## src/rtl/multiplier_pkg.sv

```systemverilog
// Shared definitions for the iterative shift-and-add multiplier:
// FSM state encoding and the iteration-counter width helper.
package multiplier_pkg;

    typedef enum logic [1:0] {
        ST_IDLE = 2'd0,
        ST_BUSY = 2'd1,
        ST_DONE = 2'd2
    } state_t;

    // Width of a counter that has to reach bits-1.
    function automatic int count_width(input int bits);
        return (bits <= 2) ? 1 : $clog2(bits);
    endfunction

endpackage

```

## src/rtl/seq_multiplier_mag_negate.sv

```systemverilog
// Conditional two's-complement negate. Used to take |operand| at load time
// and to restore the sign of the finished product.
module mag_negate #(
    parameter int WIDTH = 8
) (
    input  logic [WIDTH-1:0] i_value,
    input  logic             i_negate,
    output logic [WIDTH-1:0] o_value
);

    // ~x+1 wraps zero back to zero, so a negated zero stays zero.
    assign o_value = i_negate ? (~i_value + WIDTH'(1)) : i_value;

endmodule

```

## src/rtl/seq_multiplier.sv

```systemverilog
// Iterative shift-and-add multiplier: one multiplier bit per cycle, LSB first,
// BITS busy cycles plus one DONE cycle per product. Signed mode works on
// magnitudes and re-applies the product sign when the result is loaded.
module seq_multiplier
    import multiplier_pkg::*;
#(
    parameter int BITS   = 8,
    parameter int SIGNED = 0
) (
    input  logic              i_clock,
    input  logic              i_reset,
    input  logic              i_start,
    input  logic [BITS-1:0]   i_multiplier,
    input  logic [BITS-1:0]   i_multiplicand,
    output logic              o_busy,
    output logic              o_finished,
    output logic [2*BITS-1:0] o_product
);

    localparam int CW = count_width(BITS);

    state_t            r_state;
    state_t            w_next_state;
    logic [BITS-1:0]   r_mplier;
    logic [2*BITS-1:0] r_mcand;
    logic [2*BITS-1:0] r_acc;
    logic              r_sign;
    logic [CW-1:0]     r_count;
    logic [2*BITS-1:0] r_product;

    logic              w_accept;
    logic              w_last;
    logic              w_neg_a;
    logic              w_neg_b;
    logic [BITS-1:0]   w_mag_a;
    logic [BITS-1:0]   w_mag_b;
    logic [2*BITS-1:0] w_acc_next;
    logic [2*BITS-1:0] w_result;

    // A start is only honoured when no multiply is in flight.
    assign w_accept = i_start && ((r_state == ST_IDLE) || (r_state == ST_DONE));
    assign w_last   = (r_state == ST_BUSY) && (r_count == CW'(BITS - 1));

    // Sign bits only matter in signed mode; unsigned mode latches operands as-is.
    assign w_neg_a  = (SIGNED != 0) && i_multiplier[BITS-1];
    assign w_neg_b  = (SIGNED != 0) && i_multiplicand[BITS-1];

    // The accumulator is 2*BITS wide, so this sum can never overflow.
    assign w_acc_next = r_acc + (r_mplier[0] ? r_mcand : '0);

    mag_negate #(.WIDTH(BITS)) u_abs_a (
        .i_value  (i_multiplier),
        .i_negate (w_neg_a),
        .o_value  (w_mag_a)
    );

    mag_negate #(.WIDTH(BITS)) u_abs_b (
        .i_value  (i_multiplicand),
        .i_negate (w_neg_b),
        .o_value  (w_mag_b)
    );

    mag_negate #(.WIDTH(2*BITS)) u_result (
        .i_value  (w_acc_next),
        .i_negate (r_sign),
        .o_value  (w_result)
    );

    // State register.
    always_ff @(posedge i_clock) begin
        if (i_reset) begin
            r_state <= ST_IDLE;
        end else begin
            r_state <= w_next_state;
        end
    end

    // Next-state logic: DONE lasts one cycle and can chain straight into BUSY.
    always_comb begin
        w_next_state = r_state;
        case (r_state)
            ST_IDLE: if (i_start) w_next_state = ST_BUSY;
            ST_BUSY: if (w_last)  w_next_state = ST_DONE;
            ST_DONE: w_next_state = i_start ? ST_BUSY : ST_IDLE;
            default: w_next_state = ST_IDLE;
        endcase
    end

    // Handshake outputs decoded from the current state.
    always_comb begin
        o_busy     = (r_state == ST_BUSY);
        o_finished = (r_state == ST_DONE);
    end

    // Datapath: load magnitudes on accept, one shift-and-add step per busy cycle.
    always_ff @(posedge i_clock) begin
        if (i_reset) begin
            r_mplier  <= '0;
            r_mcand   <= '0;
            r_acc     <= '0;
            r_sign    <= 1'b0;
            r_count   <= '0;
            r_product <= '0;
        end else if (w_accept) begin
            r_mplier <= w_mag_a;
            r_mcand  <= {{BITS{1'b0}}, w_mag_b};
            r_acc    <= '0;
            r_sign   <= w_neg_a ^ w_neg_b;
            r_count  <= '0;
        end else if (r_state == ST_BUSY) begin
            r_acc    <= w_acc_next;
            r_mcand  <= r_mcand << 1;
            r_mplier <= r_mplier >> 1;
            r_count  <= r_count + CW'(1);
            if (w_last) begin
                r_product <= w_result;
            end
        end
    end

    assign o_product = r_product;

endmodule

```

## config.mk

```make
export PLATFORM = ihp-sg13g2
export DESIGN_NAME = seq_multiplier
export DESIGN_NICKNAME = d
export VERILOG_FILES = /design/src/rtl/multiplier_pkg.sv /design/src/rtl/seq_multiplier_mag_negate.sv /design/src/rtl/seq_multiplier.sv
export SDC_FILE = /design/constraint.sdc
export NUM_CORES = 1
export LEC_CHECK = 0
export BUFFER_PORTS_ARGS = -buffer_cell sg13g2_buf_2
export CORE_UTILIZATION = 45
export CTS_BUF_LIST = sg13g2_buf_16
export CTS_CLUSTER_SIZE = 4
export DETAILED_ROUTE_END_ITERATION = 6
export GPL_TIMING_DRIVEN = 0
export PLACE_DENSITY = 0.66
export SLEW_MARGIN = 20
export SYNTH_ARGS = -nofsm -noshare
export SYNTH_HDL_FRONTEND = slang
export SYNTH_SLANG_ARGS = --single-unit
```

## constraint.sdc

```tcl
create_clock -name i_clock -period 1.6 [get_ports i_clock]
set_input_delay 0.16 -clock i_clock [delete_from_list [all_inputs] [get_ports i_clock]]
set_output_delay 0.16 -clock i_clock [all_outputs]
set_load 0.01 [all_outputs]
```

==> results of run 1 <==
-- Yosys cell counts (all sizes together), types with 9 or more instances --
| master | instances | area share, % |
|---|---|---|
| a221oi | 14 | 2.8 |
| and2 | 9 | 1.1 |
| nand2 | 48 | 4.8 |
| xnor2 | 25 | 5.0 |
| inv | 22 | 1.7 |
| dfrbpq | 61 | 41 |
| a22oi | 9 | 1.3 |
| nor3 | 25 | 3.2 |
| a21o | 10 | 1.8 |
| nor2b | 11 | 1.4 |
| a21oi | 41 | 5.3 |
| buf | 49 | 5.7 |
| nand3 | 29 | 3.6 |
| o21ai | 37 | 4.6 |
| nor2 | 72 | 7.3 |
-- worst min-delay path: cells and delay by family --
| kind | cells | cell delay, ns |
|---|---|---|
| AO/OA/AOI/OAI | 1 | 0.07 |
| buffers and inverters | 1 | 0.06 |
| AND/OR/NAND/NOR | 1 | 0.03 |
-- repair_timing --
| action | 4_1_cts | 5_1_grt |
|---|---|---|
| setup buffers | 47 | 11 |
| resized for setup | 47 | 25 |
| pin swaps | 45 | 30 |
| endpoints found under the setup margin | 46 | 28 |
| hold buffers | 0 | 0 |
-- per-layer routing --
metal,part of all wire (%),vias up
Metal5,0,-
Metal3,43,206
Metal2,51,1964
Metal4,6.2,0
Metal1,-,2149
-- power breakdown --
group / total [mW] / internal, mW / switching (mW)
Combinational: 0.328 / 0.118 / 0.210
Sequential: 2.15 / 2.13 / 0.0198
Clock: 2.17 / 1.56 / 0.616
-- state kept, by name (all words and copies together) (netlist names) --
register   count
o_product     16
r_mplier       8
r_state        2
r_count        3
r_mcand       16
r_acc         16
-- final cells by class --
type                    count  area (µm²)  share of cell area [%]
flip-flops and latches     61        3008                   30.79
multi-input cells         381        3876                   39.67
clock buffers              17       771.1                   7.892
tie cells                  61       442.7                   4.531
repair buffers            122        1071                   10.96
inverters                  22       141.5                   1.448
clock inverters            14       76.20                  0.7799
plain buffers              44       384.7                   3.937
-- through the flow --
stage                     utilization (%)  setup WS, ns
after floorplan                         -     -0.001101
after global placement              50.96       -0.3178
after detailed placement            52.44       -0.5182
after CTS                           61.03       -0.1400
after global routing                62.05       -0.3007
final                               62.05       -0.1856
-- worst max path at each step --
stage	start	end	cells past startpoint	slack, ns
CTS	r_acc[1]	r_acc[13]	13	-0.14
global placement	r_mcand[1]	r_acc[13]	11	-0.32
floorplan	r_mplier[0]	r_acc[12]	11	-0.001
detailed placement	r_mplier[0]	r_acc[13]	14	-0.52
global route	r_mplier[0]	r_acc[12]	12	-0.30
finish	r_mplier[0]	r_acc[12]	12	-0.19
-- kinds of logic after synthesis --
family	after synthesis
multiplexers	5
XOR/XNOR	33
AND/OR/NAND/NOR	232
buffers and inverters	71
AO/OA/AOI/OAI	111
other	1
flip-flops	61
==> results.txt, run 1 <==
DR WL Metal4 - 1.086 mm
routed vias - 4319
final wirelength - 17.65 mm
pins over their slew limit - 0
DP Area - 8257 µm²
mux cell area share after synthesis - 1.254%
CP max-delay cell - or4_1
Final Critical Period - 1.786 ns
vias in the first global route - 4122
first-pass GRT wire length - 27.22 mm
initial antenna violation count - 0
status - complete, but fails checks
CTS tree - done
Most Crowded Layer GR - Metal2
Primary FF master, synth - dfrbpq_1
Critical Path RT - 1.69 ns
flops & latches, synth - 61
critical path cell sequence - buf_8 -> and2_1 -> buf_1 -> xnor2_1 -> or3_1 -> nor4_2 -> or4_1 -> buf_8 -> o21ai_1 -> nand4_1 -> a21oi_1 -> mux2_1
Clock Sinks - 61
commonest non-fill, non-tap cells in the layout - buf_1, nor2_1, buf_2, tiehi, dfrbpq_1
critical path data arrival time - 1.88 ns
Metal3 Usage GRT - 14.00%
Setup CP Type - reg2reg
Total GRT Usage - 9.212%
worst reg2reg path depth - 12
startpoint types - flop
synth-to-layout area growth - 35.00%
DRC Markers - 0
simple-gate share of the synthesized area - 27.58%
tap cells - 0
largest net degree at the start of global routing - 17
die span in y - 161.8 µm
Hold/Removal Path Class - in2reg
FP Rows - 33
Synth cell types - 33
H-tree lvl count - 4
clk slew on worst S/H paths - 0.02 ns
hold endpoint - r_mcand[1]
I/O Buffers - 36
worst skew pair latency - 0.21 ns
most common cell after layout, fill and taps aside - buf_1
XOR/XNOR share of the synthesized area - 6.619%
worst path bufs/invs - 3
worst vdd ir - 13190 µV
drt pass-1 iters - 4
Worst Clk Skew - 0.007170 ns
pwr dens - 475.6 nW/µm²
diodes inserted - 0
worst-margin pin slew - 0.2707 ns
crit-path max FO - 6
CTS max path bufs - 2
CP most frequent cell - buf_8
drt wl/cell - 24.44 µm
Std-Cell Core Area - 15750 µm²
final number of setup-violating endpoints - 18
Metal2 Routed Length - 9.029 mm
Post-Place Cells - 642
Slew HR - 89.20%
Final nets - 729
unrepaired setup endpoints after global routing - yes
PnR worst setup slack - -0.1856 ns
Syn Std Cell Area - 7238 µm²
synth warn - 1
Clock Tree Root - buf_16
Overflow after GRT - 0
Die ar. - 26190 µm²
dpl hpwl - 12.85 mm
MaxCap Viol Count - 0
die width - 161.8 µm
failing checks - max-fanout violations, negative setup slack
Mapped Cells - 514
Final Cycle Share - 111.6%
delay-heaviest family, CP - simple AND/OR/NAND/NOR gates
fin area - 9771 µm²
Post-Route Setup TNS - -2.202 ns
GR Util Metal4 - 0.4689%
fraction of the mapped netlist area in compound gates - 15.84%
CP max stage delay - 0.23 ns
reg-to-reg critical path startpoint - r_mplier[0]
Seq/Total Area, Yosys - 41.29%
Design Power - 4.647 mW
Worst R2R End - r_acc[12]
hold depth - 3
Register-to-Register Setup Slack - -0.19 ns
placer congestion estimate - 0.4858
Hold Vio Cnt, Final - 0
Antenna Nets Post-Route - 0
routed vias/inst - 5.982
Iter 0 DRT Violations - 289
hold_ws - 0.1463 ns
Fmax - 560.0 MHz
Initial Util - 45.96%
CTS Buf Count - 17
P_leak - 432.8 nW
Metal2 Track Usage GR - 23.55%
largest family of logic cells by synthesized area - simple AND/OR/NAND/NOR gates
share of cells above drive strength 1 - 18.98%
Mean Syn Cell Area - 14.08 µm²
Worst setup EP type - flop
max-fanout violation count - 1
# fillers - 839
Finished Layout Cells - 722
Metal3 WL - 7.529 mm
I/O pin cnt - 37
hold_sp - i_multiplicand[1]
No activity file was read; power rests on OpenSTA's default activity.
==> run 2: changes to the inputs <==
--- a/config.mk
+++ b/config.mk
@@ -6,8 +6,8 @@
 export NUM_CORES = 1
 export LEC_CHECK = 0
 export BUFFER_PORTS_ARGS = -buffer_cell sg13g2_buf_2
+export CORE_MARGIN = 20
 export CORE_UTILIZATION = 45
-export CTS_BUF_LIST = sg13g2_buf_16
 export CTS_CLUSTER_SIZE = 4
 export DETAILED_ROUTE_END_ITERATION = 6
 export GPL_TIMING_DRIVEN = 0
==> results.txt, run 2 (synthesis gave the netlist of run 1 again) <==
clk slew on worst S/H paths - 0.03 ns
PnR worst setup slack - -0.2370 ns
Initial Util - 47.40%
crit-path max FO - 6
final number of setup-violating endpoints - 21
share of cells above drive strength 1 - 19.26%
drt pass-1 iters - 4
Worst setup EP type - flop
Design Power - 3.804 mW
Clock Tree Root - buf_4
Worst Clk Skew - 0.008457 ns
FP Rows - 32
Final Cycle Share - 114.8%
Std-Cell Core Area - 15270 µm²
Metal3 WL - 7.785 mm
# fillers - 802
Final nets - 739
Total GRT Usage - 8.475%
Critical Path RT - 1.79 ns
max-fanout violation count - 1
CTS tree - done
Metal2 Routed Length - 8.586 mm
critical path data arrival time - 2.03 ns
drt wl/cell - 23.50 µm
DRC Markers - 0
Finished Layout Cells - 732
startpoint types - flop
routed vias/inst - 5.813
placer congestion estimate - 0.5018
Slew HR - 88.94%
vias in the first global route - 4117
Die ar. - 27830 µm²
dpl hpwl - 12.61 mm
diodes inserted - 0
Place WS - -0.5107 ns
final wirelength - 17.20 mm
Setup CP Type - reg2reg
H-tree lvl count - 4
I/O pin cnt - 37
Fmax - 544.4 MHz
Register-to-Register Setup Slack - -0.24 ns
MaxCap Viol Count - 0
most common cell after layout, fill and taps aside - buf_1
commonest non-fill, non-tap cells in the layout - buf_1, nor2_1, tiehi
I/O Buffers - 36
tap cells - 0
Overflow after GRT - 0
Post-Place Cells - 642
initial antenna violation count - 0
Iter 0 DRT Violations - 304
synth-to-layout area growth - 31.94%
status - complete, but fails checks
unrepaired setup endpoints after global routing - yes
Hold Vio Cnt, Final - 0
CTS Buf Count - 17
Clock Sinks - 61
routed vias - 4255
CTS max path bufs - 2
hold_ws - 0.03781 ns
worst-margin pin slew - 0.2772 ns
failing checks - max-fanout violations, negative setup slack
DR WL Metal4 - 817 µm
pins over their slew limit - 0
first-pass GRT wire length - 27.07 mm
worst reg2reg path depth - 12
Antenna Nets Post-Route - 0
P_leak - 411.3 nW
Hold/Removal Path Class - in2reg
die span in y - 166.8 µm
pwr dens - 398.3 nW/µm²
die width - 166.8 µm
hold depth - 3
worst vdd ir - 7772 µV
largest net degree at the start of global routing - 17
worst skew pair latency - 0.33 ns
Final Critical Period - 1.837 ns
Post-Route Setup TNS - -2.822 ns
[run 2: area by class of cell]
| type | instances | area (µm²) | share of cell area (%) |
|---|---|---|---|
| Multi-Input combinational cell | 381 | 3905 | 40.89 |
| Sequential cell | 61 | 3006 | 31.48 |
| Clock inverter | 3 | 16.33 | 0.1710 |
| Inverter | 22 | 128.8 | 1.349 |
| Timing Repair Buffer | 131 | 1174 | 12.29 |
| Clock buffer | 28 | 471.7 | 4.940 |
| Tie cell | 61 | 442.7 | 4.636 |
| Buffer | 45 | 404.6 | 4.237 |
[run 2: repair_timing]
item / in CTS / in global routing
hold buffers: 0 / 1
gates resized for setup: 49 / 32
pin swaps: 47 / 48
hold endpoints to repair: 0 / 1
setup endpoints to repair: 46 / 39
setup buffers: 64 / 10
[run 2: final timing paths]
kind                                      start             to
worst max register to register       r_mcand[1]  o_product[12]
worst min register to register     o_product[7]   o_product[7]
worst max-delay path                 r_mcand[1]  o_product[12]
worst min-delay path            i_multiplier[6]    r_mplier[6]
[run 2: power by group]
part | internal [mW] | switching, mW
registers | 2.12 | 0.0205
logic | 0.124 | 0.210
clock network | 0.835 | 0.493
[run 2: metal layers]
layer	part of all wire, %	GRT usage, %
Metal2	50	21.09
Metal3	45	13.55
Metal4	4.8	0.1129
Metal5	0.058	0
[run 2: worst max-delay path: stages, from the launching register on]
cell and delay [ns]:
dfrbpq_2 0.20, a22oi_1 0.12, o21ai_1 0.11, buf_4 0.10, a21oi_2 0.15, nor4_2 0.07
or4_1 0.23, buf_8 0.10, o21ai_1 0.13, nand4_1 0.20, buf_1 0.12, and3_1 0.08
nor3_2 0.10
[run 2: stage by stage]
step / area [µm²] / utilization, %
global route: 9549 / 62.54
CTS: 9339 / 61.16
finish: 9549 / 62.54
global placement: 8025 / 52.55
floorplan: 7699 / -
detailed placement: 8257 / 54.08
